==> src/rtl/uart_rx_mmio.sv <==
// Memory-mapped 8N1 UART receiver with RX_DATA (read pops) and RX_STAT (W1C flags) registers.
// Define UART_RX_FIFO_EN to get a FIFO_DEPTH-entry circular buffer instead of a single holding register.
`ifndef UART_DIV
`define UART_DIV 16
`endif
`ifndef XLEN
`define XLEN 32
`endif
`ifndef ADDR_W
`define ADDR_W 32
`endif
`ifndef IO_BASE_ADDR
`define IO_BASE_ADDR 32'h1000_0000
`endif
`ifndef IO_UART_RX_OFFSET
`define IO_UART_RX_OFFSET 32'h0000_0010
`endif
`ifndef IO_UART_RX_STAT_OFFSET
`define IO_UART_RX_STAT_OFFSET 32'h0000_0014
`endif

module uart_rx_mmio #(
  parameter int UART_DIV   = `UART_DIV,
  parameter int FIFO_DEPTH = 4
) (
  input  logic               clk,
  input  logic               rst,
  input  logic               mmio_req,
  input  logic               mmio_we,
  input  logic [`ADDR_W-1:0] mmio_addr,
  input  logic [`XLEN-1:0]   mmio_wdata,
  output logic [`XLEN-1:0]   mmio_rdata,
  output logic               mmio_ready,
  input  logic               uart_rx
);

  localparam int AW = `ADDR_W;
  localparam int XW = `XLEN;
  localparam logic [AW-1:0] RxDataAddr = AW'(`IO_BASE_ADDR + `IO_UART_RX_OFFSET);
  localparam logic [AW-1:0] RxStatAddr = AW'(`IO_BASE_ADDR + `IO_UART_RX_STAT_OFFSET);
  localparam logic [15:0]   HalfDiv    = 16'(UART_DIV / 2 - 1);
  localparam logic [15:0]   FullDiv    = 16'(UART_DIV - 1);

  typedef enum logic [1:0] {IDLE, START, DATA, STOP} state_e;

  state_e      state_q, state_d;
  logic [1:0]  rxSync_q;
  logic [15:0] divCnt_q, divCnt_d;
  logic [2:0]  bitIdx_q, bitIdx_d;
  logic [7:0]  shift_q, shift_d;
  logic        overrun_q, overrun_d;
  logic        frameErr_q, frameErr_d;

  logic       rxS;
  logic       push, frameSet, pop, pushOk;
  logic       dataRead, statWrite;
  logic       empty, full;
  logic [7:0] head;
  logic       unusedWdata;

  assign rxS         = rxSync_q[1];
  assign unusedWdata = ^{mmio_wdata[XW-1:3], mmio_wdata[0]};

  assign dataRead  = mmio_req && !mmio_we && (mmio_addr == RxDataAddr);
  assign statWrite = mmio_req &&  mmio_we && (mmio_addr == RxStatAddr);
  assign pop       = dataRead && !empty;
  // A pop on the same edge frees the slot, so a push into a full buffer still succeeds.
  assign pushOk    = push && (!full || pop);

  always_ff @(posedge clk) begin
    if (rst) begin
      state_q    <= IDLE;
      rxSync_q   <= 2'b11;
      divCnt_q   <= '0;
      bitIdx_q   <= '0;
      shift_q    <= '0;
      overrun_q  <= 1'b0;
      frameErr_q <= 1'b0;
    end else begin
      state_q    <= state_d;
      rxSync_q   <= {rxSync_q[0], uart_rx};
      divCnt_q   <= divCnt_d;
      bitIdx_q   <= bitIdx_d;
      shift_q    <= shift_d;
      overrun_q  <= overrun_d;
      frameErr_q <= frameErr_d;
    end
  end

  always_comb begin
    state_d  = state_q;
    divCnt_d = divCnt_q;
    bitIdx_d = bitIdx_q;
    shift_d  = shift_q;
    push     = 1'b0;
    frameSet = 1'b0;
    if (divCnt_q != 16'd0) begin
      divCnt_d = divCnt_q - 16'd1;
    end
    case (state_q)
      IDLE: begin
        if (!rxS) begin
          state_d  = START;
          divCnt_d = HalfDiv;
        end
      end
      START: begin
        if (divCnt_q == 16'd0) begin
          if (!rxS) begin
            state_d  = DATA;
            divCnt_d = FullDiv;
            bitIdx_d = 3'd0;
          end else begin
            state_d = IDLE;
          end
        end
      end
      DATA: begin
        if (divCnt_q == 16'd0) begin
          shift_d  = {rxS, shift_q[7:1]};
          divCnt_d = FullDiv;
          bitIdx_d = bitIdx_q + 3'd1;
          if (bitIdx_q == 3'd7) begin
            state_d = STOP;
          end
        end
      end
      STOP: begin
        if (divCnt_q == 16'd0) begin
          push     = rxS;
          frameSet = !rxS;
          state_d  = IDLE;
        end
      end
      default: state_d = IDLE;
    endcase
  end

  // Flag updates: the clear is applied first so a same-cycle error event wins.
  always_comb begin
    overrun_d  = overrun_q;
    frameErr_d = frameErr_q;
    if (statWrite && mmio_wdata[1]) overrun_d = 1'b0;
    if (statWrite && mmio_wdata[2]) frameErr_d = 1'b0;
    if (push && !pushOk) overrun_d = 1'b1;
    if (frameSet) frameErr_d = 1'b1;
  end

`ifdef UART_RX_FIFO_EN
  localparam int PW = $clog2(FIFO_DEPTH) + 1;

  logic [7:0]    mem_q [FIFO_DEPTH];
  logic [PW-1:0] wrPtr_q, wrPtr_d, rdPtr_q, rdPtr_d;

  assign empty = (wrPtr_q == rdPtr_q);
  assign full  = (wrPtr_q[PW-1] != rdPtr_q[PW-1]) && (wrPtr_q[PW-2:0] == rdPtr_q[PW-2:0]);
  assign head  = mem_q[rdPtr_q[PW-2:0]];

  always_comb begin
    wrPtr_d = wrPtr_q + PW'(pushOk);
    rdPtr_d = rdPtr_q + PW'(pop);
  end

  always_ff @(posedge clk) begin
    if (rst) begin
      wrPtr_q <= '0;
      rdPtr_q <= '0;
    end else begin
      wrPtr_q <= wrPtr_d;
      rdPtr_q <= rdPtr_d;
    end
  end

  always_ff @(posedge clk) begin
    if (pushOk) begin
      mem_q[wrPtr_q[PW-2:0]] <= shift_q;
    end
  end
`else
  localparam int unusedDepth = FIFO_DEPTH;

  logic [7:0] hold_q, hold_d;
  logic       holdVld_q, holdVld_d;

  assign empty = !holdVld_q;
  assign full  = holdVld_q;
  assign head  = hold_q;

  always_comb begin
    hold_d    = pushOk ? shift_q : hold_q;
    holdVld_d = holdVld_q;
    if (pop)    holdVld_d = 1'b0;
    if (pushOk) holdVld_d = 1'b1;
  end

  always_ff @(posedge clk) begin
    if (rst) begin
      hold_q    <= '0;
      holdVld_q <= 1'b0;
    end else begin
      hold_q    <= hold_d;
      holdVld_q <= holdVld_d;
    end
  end
`endif

  always_comb begin
    mmio_rdata = '0;
    if (mmio_req && !mmio_we) begin
      if (mmio_addr == RxDataAddr && !empty) begin
        mmio_rdata = XW'(head);
      end else if (mmio_addr == RxStatAddr) begin
        mmio_rdata = XW'({frameErr_q, overrun_q, !empty});
      end
    end
  end

  assign mmio_ready = mmio_req;

endmodule
==> config.mk <==
export PLATFORM = ihp-sg13g2
export DESIGN_NAME = uart_rx_mmio
export DESIGN_NICKNAME = d
export VERILOG_FILES = /design/src/rtl/uart_rx_mmio.sv
export SDC_FILE = /design/constraint.sdc
export NUM_CORES = 1
export LEC_CHECK = 0
export BUFFER_PORTS_ARGS = -buffer_cell sg13g2_buf_4
export CAP_MARGIN = 20
export CORE_UTILIZATION = 47
export DETAILED_ROUTE_END_ITERATION = 8
export MAX_ROUTING_LAYER = Metal4
export PLACE_DENSITY_LB_ADDON = 0.12
export SETUP_SLACK_MARGIN = 0.4
export SYNTH_ARGS = -nofsm -noshare
export SYNTH_HDL_FRONTEND = slang
export SYNTH_SLANG_ARGS = --single-unit
export TNS_END_PERCENT = 20
==> constraint.sdc <==
create_clock -name clk -period 1.5 [get_ports clk]
set_clock_uncertainty 0.1 [all_clocks]
set_input_delay 0.225 -clock clk [delete_from_list [all_inputs] [get_ports clk]]
set_output_delay 0.225 -clock clk [all_outputs]
set_load 0.02 [all_outputs]
After elaboration in Yosys (flattened, before gate mapping)
Cells that the tools add are included.
W data, S select, Z words.
{ "totals": {"inputBits": 69, "output_inout_bits": 33, "word_cells": 78, "ff_bits": 42} }
{ "op_classes": {"n_reduce_logical": 25, "eq_ne": 12, "mux": 30, "n_addsub": 2} }
{ "ops": {"columns": ["op", "n"], "rows": [
  ["$mux W16", 5],
  ["$eq A32 B29 Y1 const B", 2],
  ["$pmux W16 S3", 1],
  ["$logic_not A16 Y1", 1],
  ["$mux W8", 2],
  ["$reduce_bool A16 Y1", 1],
  ["$sub A16 B1 Y16 const B", 1],
  ["$mux W2", 6],
  ["$mux W3", 4],
  ["$ne A2 B2 Y1 const B", 6],
  ["$logic_and A1 B1 Y1", 10],
  ["$mux W1", 10],
  ["$pmux W2 S4", 1],
  ["$reduce_bool A2 Y1", 4],
  ["$pmux W3 S2", 1],
  ["$reduce_and A5 Y1", 1],
  ["$eq A2 B2 Y1 const B", 2],
  ["$logic_not A1 Y1", 4],
  ["$reduce_and A4 Y1", 1],
  ["$add A3 B1 Y3 const B", 1],
  ["$eq A3 B3 Y1 const B", 1],
  ["$eq A2 B1 Y1 const B", 1],
  ["$logic_not A2 Y1", 1],
  ["$reduce_and A2 Y1", 1],
  ["$logic_or A1 B1 Y1", 1]
]} }

Logic depth before layout (Yosys ltp)
Gate-level depths: netlist of run 1.
{ "logic_depth": {"depth_word": 9, "ltp_mapped": 7, "depth_no_buf": 5} }

Worst setup path before layout of run 1
No wires, ideal clock.
{ "synth_path": {"path_kind": "in2out", "start": "in mmio_addr[9]", "end": "out mmio_rdata[3]", "path_slack_ns": -0.010, "cell_stages": 5, "arrival_time_ns": 1.185, "required_time_ns": 1.175, "path_buffers": 0, "path_cell_list": "or4_1 > nor4_1 > nand4_1 > nor4_2 > and2_1"} }
{ "synth_via": {"elab_chain_len": 4} }
{ "synth_rtl": {"columns": ["item", "line_no", "rtl"], "rows": [
  ["start, declared", "30", "input logic [`ADDR_W-1:0] mmio_addr,"],
  ["$eq A32 B29 Y1", "210", "if (mmio_addr == RxDataAddr && !empty) begin"],
  ["$logic_and A1 B1 Y1", "210", null],
  ["$mux W8", "210", null],
  ["$mux W8", "209", "if (mmio_req && !mmio_we) begin"],
  ["end, declared", "32", "output logic [`XLEN-1:0] mmio_rdata,"]
]} }
Every way passes these cells.

Worst setup path in the final report of run 1
Ends and elaborated chain as after synthesis.

==> qor.yml, run 1 <==
yosysWarnings: 1
synthFlopType: "dfrbpq_1"
drc: 0
tns_ns: -0.8982
antenna_found_initial: 0
fmax_ghz: 0.6103
clockRootBuffer: "buf_4"
die-area_sq_um: 18690
io_buffers: 47
grt_overflow_total: 0
p_leak_uw: 0.2317
critical_path.max_fanout: 5
crit_path_end_kind: "output pin"
setup_slack_ns: -0.1386
vias: 2515
peakVddDrop_mv: 7.781
clk_path_buf_depth: 2
whs_ns: 0.03099
start_util_pct: 48.83
period_needed_ns: 1.639
wl_mm: 10.16
io_pins: 102
maxSlewViolCount: 0
ys_seq_elements: 42
violations: "negative setup slack"
numCtsBuffers: 9
period_share_pct: 109.2
ys_seq_area_share_pct: 42.33
placementRows: 26
setup.worst_path.class: "in -> out"
cts_tree: "done"
finalHoldViolCount: 0
place.gp.congestion: 0.5873
power.density_nw_per_um2: 565.5
drive_gt1_share_pct: 36.07
drv_fanout: 0
synthCells: 330
clk_latency_ns: 0.23
max_slew_margin_pct: 88.71
utilization_pct: 69.29
synth.avg_cell_area_sq_um: 14.73
nNetsFinal: 528
dp_hpwl_mm: 7.494
hold_class: "in -> reg"
grt_first_pass_wirelength_mm: 15.44
hold_buffers: 0
critPathRequiredTime_ns: 1.17
totalPowerFinal_uw: 3900
arrival_ns: 1.31
first_pass_iters: 4
grt_start_max_net_pins: 9
setup_violations: 8
grt_pass1_vias: 2552
post-place-ws_ns: -0.1519
core_area_sq_um: 9954
grt_use_total_pct: 10.13
max-cap-violations: 0
tap_cells: 0
nFillCells: 518
multi_input_area_sq_um: 2667
synth_cell_types: 36
cp-start-kind: "input port"
avgRoutedWirePerCell_microns: 21.95
final-seq-area_sq_um: 2074
avgViaCountPerCell: 5.432
drt_iter0_markers: 126
die_height_microns: 136.7
htree_levels: 3
worstMarginPinSlew_ns: 0.2831
synth_area_sq_um: 4861
antenna_left: 0
rsz0062_at_grt: "true"
cts.clk_slew.worst_paths_ns: 0.05
syn_to_final_growth_pct: 41.88
n_antenna_cell: 0
status: "finished with violations"
cts.sinks: 42
die-width_microns: 136.7
-- cell type report --
class,instances,share of cell area [%]
multi-input cells,230,38.67
flip-flops and latches,42,30.07
repair buffers,98,20.99
tie cells,66,6.946
clock buffers,9,1.894
inverters,12,0.9471
clock inverters,6,0.4736
-- synthesized netlist by cell type (7+ instances only) --
cell type   n  area [sq um]
nand4_1    14         152.4
and2_1      8         72.58
nor4_1     13         141.5
o21ai_1    21         190.5
nor2b_1    13         117.9
xnor2_1     9         130.6
a21oi_1    20         181.4
inv_1      12         65.32
dfrbpq_1   42          2058
nor2_1     22         159.7
mux2_2      7         139.7
nor3_1      7         63.50
nand2_1    34         246.8
buf_1      37         268.5
nand3_1    18         163.3
-- sequential cells by signal, summed over array words and instances, names as in the netlist --
register and count:
divCnt_q 16, shift_q 8, rxSync_q 2, bitIdx_q 3, overrun_q 1, frameErr_q 1, full 1, state_q 2
head 8
-- what timing repair did --
item	4_1_cts	5_1_grt
setup endpoints to repair	48	48
resized for setup	82	22
cloned	0	0
setup buffers	6	2
hold endpoints to repair	0	0
pin swaps	62	41
-- routing by layer --
metal | track usage [%] | wire length (microns)
Metal2 | 18.35 | 5245
Metal3 | 11.49 | 4725
Metal5 | - | 0
Metal4 | 0.1267 | 191
-- cell families after synthesis --
group	synth area share [%]
AO/OA/AOI/OAI	9.703
XOR/XNOR	2.688
buffers and inverters	9.407
flip-flops	42.33
multiplexers	3.248
other	0.2986
AND/OR/NAND/NOR	32.33
-- per-stage QoR --
stage / instance area (sq um) / cells
6_report: 6897 / 463
3_5_place_dp: 6037 / 440
2_1_floorplan: 5392 / 394
5_1_grt: 6897 / 463
3_3_place_gp: 6037 / 440
4_1_cts: 6759 / 461
-- power by group --
group          internal, uW  total (uW)  switching [uW]
registers              1770        1870            97.8
logic                   823        1520             698
clock network           233         507             274
-- placed cells by master (no fill, tap or decap), types with 11 or more instances in the layout --
cell	netlist	routed
buf_4	3	48
tiehi	1	42
nor2b_1	13	11
inv_1	12	18
nand3_1	18	18
buf_1	37	29
nand4_1	14	14
tielo	1	24
buf_8	3	20
a21oi_2	0	14
nand2_2	0	18
nand2_1	34	16
o21ai_1	21	21
nor2_2	1	14
nor4_2	2	11
dfrbpq_1	42	33
-- critical path: stages --
cell and delay [ns]:
buf_16 0.06, or4_1 0.21, nor4_2 0.18, nand4_1 0.19
nor4_2 0.12, buf_2 0.14, and2_1 0.11, buf_8 0.08
-- worst paths after layout --
kind,start,endpoint,slack (ns),depth (start not counted)
min,rst,shift_q[0]$_SDFFE_PP0P_,0.03,2
max reg2reg,divCnt_q[7]$_SDFF_PP0_,frameErr_q$_SDFFE_PP0P_,0.12,8
max,mmio_addr[9],mmio_rdata[3],-0.14,8
min reg2reg,rxSync_q[0]$_SDFF_PP1_,rxSync_q[1]$_SDFF_PP1_,0.19,1
No activity file was read; power rests on OpenSTA's default activity.
==> run 2: changes to the inputs <==
--- a/config.mk
+++ b/config.mk
@@ -5,10 +5,12 @@
 export SDC_FILE = /design/constraint.sdc
 export NUM_CORES = 1
 export LEC_CHECK = 0
+export ABC_AREA = 1
 export BUFFER_PORTS_ARGS = -buffer_cell sg13g2_buf_4
 export CAP_MARGIN = 20
-export CORE_UTILIZATION = 47
+export CORE_UTILIZATION = 45
 export DETAILED_ROUTE_END_ITERATION = 8
+export GPL_TIMING_DRIVEN = 0
 export MAX_ROUTING_LAYER = Metal4
 export PLACE_DENSITY_LB_ADDON = 0.12
 export SETUP_SLACK_MARGIN = 0.4
==> qor.yml, run 2 <==
tns_ns: -10.07  # -9.168 ns
drc: 0  # unchanged
synthFlopType: "dfrbpq_1"
cp-endpoint: "divCnt_q[5]$_SDFF_PP0_"
die-area_sq_um: 17220  # -7.9%
setup_violations: 42  # +34
avgRoutedWirePerCell_microns: 17.88  # -19%
wl_mm: 8.709  # -14%
nFillCells: 470  # -9.3%
first_pass_iters: 4  # unchanged
yosysWarnings: 1  # unchanged
wl_metal2_mm: 4.223  # -19%
tap_cells: 0  # unchanged
place.gp.congestion: 0.7398  # +26%
drive_gt1_share_pct: 26.49  # -9.6 points
arrival_ns: 1.96  # +0.65 ns
critical_path.max_fanout: 2  # -3
worstMarginPinSlew_ns: 0.2043  # -0.07881 ns
vias: 2235  # -11%
drt_iter0_markers: 115  # -8.7%
syn_to_final_growth_pct: 48.21
largest_register: "divCnt_q"
critPathRequiredTime_ns: 1.51  # +0.34 ns
netlist.area_leader.share_pct: 49.39  # +7.1 points
cp-start-kind: "flop"
htree_levels: 3  # unchanged
hold_buffers: 0  # unchanged
crit_path_end_kind: "flop"
hold_class: "in -> reg"
yosysTopAreaCell: "dfrbpq_1"
cp_num_buf_inv: 18  # +15
cpPeakStageDelay_ns: 0.19  # -0.02 ns
grt_pass1_vias: 2261  # -11%
clk_path_buf_depth: 2  # unchanged
cts.clk_slew.worst_paths_ns: 0.04  # about the same
synthMostInstantiatedCell: "nor2_1"
core_area_sq_um: 9027  # -9.3%
finalHoldViolCount: 0  # unchanged
numCtsBuffers: 9  # unchanged
peakVddDrop_mv: 13.56  # +74%
io_buffers: 47  # unchanged
cts_tree: "done"
io_pins: 102  # unchanged
ff2ff_setup_slack_ns: -0.45  # -0.57 ns
synth_area_leaders: "dfrbpq_1, nor2_1, nand2_1"
start_util_pct: 46.15  # -2.7 points
wl_metal3_mm: 4.158  # -12%
period_needed_ns: 1.946  # +0.3074 ns
cts.sinks: 42  # unchanged
period_share_pct: 129.7  # +20 points
setup_slack_ns: -0.4461  # -0.3074 ns
final_cell_mix: "buf_1, buf_4, inv_1"
synthTopCellsByCount: "nor2_1, nand2_1, dfrbpq_1, inv_1, buf_1"
clockRootBuffer: "buf_4"
crit_top_cell: "buf_1"
n_antenna_cell: 0  # unchanged
ys_seq_elements: 42  # unchanged
drv_fanout: 0  # unchanged
synth.avg_cell_area_sq_um: 13.57  # -7.9%
synth_area_sq_um: 4166  # -14%
grt_use_total_pct: 10.05  # -0.074 points
placementRows: 25  # -3.8%
totalPowerFinal_uw: 3593  # -7.9%
status: "finished with violations"
die-width_microns: 131.2  # -4.0%
power.density_nw_per_um2: 581.8  # +2.9%
layout_commonest_cell: "buf_1"
violations: "negative setup slack"
ys_seq_area_share_pct: 49.39  # +7.1 points
clk_latency_ns: 0.23  # about the same
r2r_cells: 22  # +14
reg2reg_to: "divCnt_q[5]$_SDFF_PP0_"
nNetsFinal: 552  # +4.5%
largest_reg_flops: 16  # unchanged
rsz0062_at_grt: "true"
synthCells: 307  # -7.0%
r2r_start: "divCnt_q[0]$_SDFF_PP0_"
crit_family: "buffers and inverters"
path_depth: 22  # +14
path_cells: "nor2_2 > nand4_1 > buf_1 > buf_1 > buf_1 > buf_1 > buf_1 > buf_1 > buf_1 > buf_1 > buf_1 > buf_1 > buf_1 > buf_2 > buf_2 > buf_2 > buf_2 > buf_1 > buf_2 > buf_2 > nand2_1 > a21oi_1"
grt_overflow_total: 0  # unchanged
dp_hpwl_mm: 6.304  # -16%
crit_slowest_cell: "dfrbpq_2"
max-cap-violations: 0  # unchanged
grt_first_pass_wirelength_mm: 13.86  # -10%
fin_cells: 487  # +5.2%
grt_start_max_net_pins: 9  # unchanged
antenna_found_initial: 0  # unchanged
antenna_left: 0  # unchanged
metal4_length_microns: 327  # +71%
synth_cell_types: 23  # -36%
max_slew_margin_pct: 91.85  # +3.1 points
p_leak_uw: 0.2126  # -8.2%
fmax_ghz: 0.5139  # -16%
avgViaCountPerCell: 4.589  # -16%
setup.worst_path.class: "reg -> reg"
dp.cells: 424  # -3.6%
die_height_microns: 131.2  # -4.0%
cp-startpoint: "divCnt_q[0]$_SDFF_PP0_"
utilization_pct: 68.40  # -0.88 points
maxSlewViolCount: 0  # unchanged
## run 2: cell count changes in the layout (fill, tap and decap cells not counted), moves of 11 or more
cell and change:
buf_4 +11, a21oi_1 +13, buf_8 -14, nor2_1 +31, o21ai_1 -14, inv_1 +27, nand2_1 +21, buf_1 +33
## run 2: per-stage QoR
step	setup slack [ns]	area (sq um)	hold WS, ns
detailed placement	-0.7614	5358	0.1569
global route	-0.5440	6174	0.03297
CTS	-0.3183	6046	0.04555
global placement	-0.6275	5314	0.1552
floorplan	-0.2715	4632	0.1526
finish	-0.4461	6174	0.05931
## run 2: worst min-delay path by stage
stage,start,end,cells past startpoint
2_1_floorplan,rxSync_q[0]$_SDFF_PP1_,rxSync_q[1]$_SDFF_PP1_,1
3_3_place_gp,rxSync_q[0]$_SDFF_PP1_,rxSync_q[1]$_SDFF_PP1_,1
3_5_place_dp,rxSync_q[0]$_SDFF_PP1_,rxSync_q[1]$_SDFF_PP1_,1
4_1_cts,uart_rx,rxSync_q[0]$_SDFF_PP1_,2
5_1_grt,uart_rx,rxSync_q[0]$_SDFF_PP1_,2
6_report,uart_rx,rxSync_q[0]$_SDFF_PP1_,2
## run 2: what timing repair did
action                     4_1_cts  5_1_grt
setup endpoints to repair       48       48
pin swaps                       24       12
setup buffers                   40        8
gates resized for setup         46       17
## run 2: cells by family after synthesis
logic type                share of synthesized area [%]
DFF                                               49.39
other                                            0.3484
xor gates and xnor gates                         0.6969
AOI/OAI and AO/OA                                 6.533
buffers and inverters                             11.85
and+or+nand+nor                                   31.18
## run 2: final cells by class
type | instances | area [sq um] | area share [%]
sequential | 42 | 2061 | 33.38
tie | 66 | 479.0 | 7.758
clock buffer | 9 | 130.6 | 2.116
multi-input combinational | 189 | 1742 | 28.21
clock inverter | 6 | 32.66 | 0.5289
timing repair buffer | 101 | 1223 | 19.81
inverter | 43 | 248.6 | 4.026
buffer | 31 | 257.6 | 4.173
## run 2: layer usage
metal / GRT usage (%) / share of wire, %
Metal4: 0 / 3.8
Metal2: 17.96 / 48
Metal3: 11.65 / 48
Metal5: - / 0
## run 2: power by group
group          switching, uW  internal [uW]
sequential              76.8           1760
clock                    254            232
combinational            642            628
==> run 3: changes to the inputs <==
--- a/config.mk
+++ b/config.mk
@@ -6,10 +6,10 @@
 export NUM_CORES = 1
 export LEC_CHECK = 0
 export ABC_AREA = 1
-export BUFFER_PORTS_ARGS = -buffer_cell sg13g2_buf_4
 export CAP_MARGIN = 20
-export CORE_UTILIZATION = 45
+export CORE_UTILIZATION = 56
 export DETAILED_ROUTE_END_ITERATION = 8
+export DONT_BUFFER_PORTS = 1
 export GPL_TIMING_DRIVEN = 0
 export MAX_ROUTING_LAYER = Metal4
 export PLACE_DENSITY_LB_ADDON = 0.12
==> qor.yml, run 3 (synthesis results as in run 2) <==
grt_first_pass_wirelength_mm: 12.29  # -11%
cts.sinks: 42  # unchanged
holdPathStages: 2  # unchanged
tap_cells: 0  # unchanged
rsz0062_at_grt: "true"
dpl-instance-area_sq_um: 4676  # -13%
wl_metal2_mm: 4.114  # -2.6%
grt_overflow_total: 0  # unchanged
layout_commonest_cell: "buf_1"
cpPeakStageDelay_ns: 0.19  # about the same
fmax_ghz: 0.5397  # +5.0%
peakVddDrop_mv: 6.001  # -56%
max-cap-violations: 0  # unchanged
power.density_nw_per_um2: 628.8  # +8.1%
grt_start_max_net_pins: 9  # unchanged
first_pass_iters: 4  # unchanged
dp_hpwl_mm: 5.734  # -9.0%
path_cells: "nor2_2 > nand4_1 > nor3_2 > nand4_1 > buf_1 > buf_2 > nor3_2 > buf_1 > buf_1 > buf_1 > buf_1 > buf_1 > buf_1 > buf_2 > inv_4 > nand2_2 > a21oi_2"
dp.cells: 377  # -11%
finalHoldViolCount: 0  # unchanged
antenna_left: 0  # unchanged
fin_cells: 426  # -13%
ff2ff_setup_slack_ns: -0.35  # +0.09 ns
hold_path_end: "frameErr_q$_SDFFE_PP0P_"
antenna_found_initial: 0  # unchanged
critical_path.max_fanout: 2  # unchanged
hold_path.startpoint: "rst"
core_area_sq_um: 7145  # -21%
violations: "negative setup slack"
avgRoutedWirePerCell_microns: 19.09  # +6.8%
arrival_ns: 1.86  # -0.10 ns
die_height_microns: 121.3  # -7.6%
max_slew_margin_pct: 88.81  # -3.0 points
htree_levels: 3  # unchanged
wl_mm: 8.134  # -6.6%
numCtsBuffers: 9  # unchanged
final_cell_mix: "buf_1, inv_1, tiehi"
setup.worst_path.class: "reg -> reg"
period_share_pct: 123.5  # -6.2 points
worstMarginPinSlew_ns: 0.2805  # +0.07623 ns
wl_metal3_mm: 3.780  # -9.1%
cts.clk_slew.worst_paths_ns: 0.04  # about the same
cp-start-kind: "flop"
clk_latency_ns: 0.23  # about the same
largest_register: "divCnt_q"
clockRootBuffer: "buf_4"
status: "finished with violations"
grt_use_total_pct: 10.24  # +0.18 points
setup_slack_ns: -0.3529  # +0.09313 ns
crit_top_cell: "buf_1"
cp_num_buf_inv: 10  # -8
n_antenna_cell: 0  # unchanged
hold_class: "in -> reg"
place.gp.congestion: 0.5744  # -22%
r2r_start: "divCnt_q[0]$_SDFF_PP0_"
drive_gt1_share_pct: 18.78  # -7.7 points
critPathRequiredTime_ns: 1.51  # about the same
grt_pass1_vias: 2134  # -5.6%
r2r_cells: 17  # -23%
metal4_length_microns: 240  # -27%
cts_tree: "done"
crit_slowest_cell: "dfrbpq_2"
syn_to_final_growth_pct: 29.53
drv_fanout: 0  # unchanged
reg2reg_to: "divCnt_q[13]$_SDFF_PP0_"
clk_path_buf_depth: 2  # unchanged
setup_violations: 42  # unchanged
postLayoutCellArea_sq_um: 5396  # -13%
io_pins: 102  # unchanged
vias: 2065  # -7.6%
start_util_pct: 58.30  # +12 points
avgViaCountPerCell: 4.847  # +5.6%
io_buffers: 0  # -100%
drc: 0  # unchanged
placementRows: 22  # -12%
die-area_sq_um: 14700  # -15%
p_leak_uw: 0.1357  # -36%
largest_reg_flops: 16  # unchanged
crit_path_end_kind: "flop"
die-width_microns: 121.3  # -7.6%
period_needed_ns: 1.853  # -0.09313 ns
maxSlewViolCount: 0  # unchanged
crit_family: "buffers and inverters"
drt_iter0_markers: 92  # -20%
nNetsFinal: 491  # -11%
run 3: cell count changes in the layout (fill, tap and decap cells not counted), moves of 2 or more:
cell	before	now
nor3_2	4	8
nor2_2	22	27
nor3_1	12	8
buf_1	62	55
buf_4	59	11
buf_2	13	7
nor2_1	40	35
nor4_2	2	0
nor4_1	2	4
run 3: how the worst max path moves through the flow:
stage | cells after the start | endpoint | startpoint | slack (ns)
2_1_floorplan | 13 | head[5]$_SDFFE_PP0P_ | divCnt_q[0]$_SDFF_PP0_ | -0.27
3_3_place_gp | 10 | shift_q[2]$_SDFFE_PP0P_ | divCnt_q[0]$_SDFF_PP0_ | -0.62
3_5_place_dp | 14 | head[6]$_SDFFE_PP0P_ | divCnt_q[0]$_SDFF_PP0_ | -0.80
4_1_cts | 16 | divCnt_q[14]$_SDFF_PP0_ | divCnt_q[1]$_SDFF_PP0_ | -0.34
5_1_grt | 17 | divCnt_q[13]$_SDFF_PP0_ | divCnt_q[0]$_SDFF_PP0_ | -0.51
6_report | 17 | divCnt_q[13]$_SDFF_PP0_ | divCnt_q[0]$_SDFF_PP0_ | -0.35
run 3: power breakdown:
part           internal, uW  switching (uW)  total [uW]
clock                   232             261         493
sequential             1760            74.0        1830
combinational           483             586        1070
total                  2470             921        3390
run 3: through the flow:
step / worst slack [ns] / TNS (ns) / power [uW] / util (%) / hold WS [ns]
after floorplan: -0.2715 / -5.989 / 2320 / - / 0.1526
after global placement: -0.6161 / -19.81 / 2417 / 64.83 / 0.1556
after detailed placement: -0.8030 / -23.25 / 2453 / 65.44 / 0.1627
after CTS: -0.3351 / -10.47 / 3282 / 74.05 / 0.04408
after global routing: -0.5059 / -17.61 / 3574 / 75.52 / 0.03498
final: -0.3529 / -10.66 / 3393 / 75.52 / 0.05287
run 3: worst reg2reg max path, stage delays in order (launching register included):
cell and delay [ns]:
dfrbpq_2 0.19, nor2_2 0.07, nand4_1 0.16, nor3_2 0.12
nand4_1 0.16, buf_1 0.11, buf_2 0.08, nor3_2 0.12
buf_1 0.09, buf_1 0.06, buf_1 0.06, buf_1 0.07
buf_1 0.07, buf_1 0.07, buf_2 0.09, inv_4 0.03
nand2_2 0.04, a21oi_2 0.05
run 3: layer usage:
layer   GRT usage, %  part of all wire, %  vias up
Metal3         11.64                   46       41
Metal2         18.64                   51      879
Metal5             -                    0        -
Metal1             -                    -     1145
Metal4             0                  3.0        0
run 3: layout make-up:
cell class                      instances  area, sq um
Multi-Input combinational cell        189         1767
Sequential cell                        42         2059
Tie cell                               66        479.0
Fill cell                             335         1749
Buffer                                 31        257.6
Clock buffer                            9        130.6
Inverter                               43        255.8
Timing Repair Buffer                   40        413.7
Clock inverter                          6        32.66
run 3: what timing repair did:
action,CTS,global route
endpoints found under the hold margin,1,0
cloned,0,0
gates resized for setup,42,22
setup endpoints to repair,48,48
setup buffers,31,2
pin swaps,24,16
hold buffers,1,0
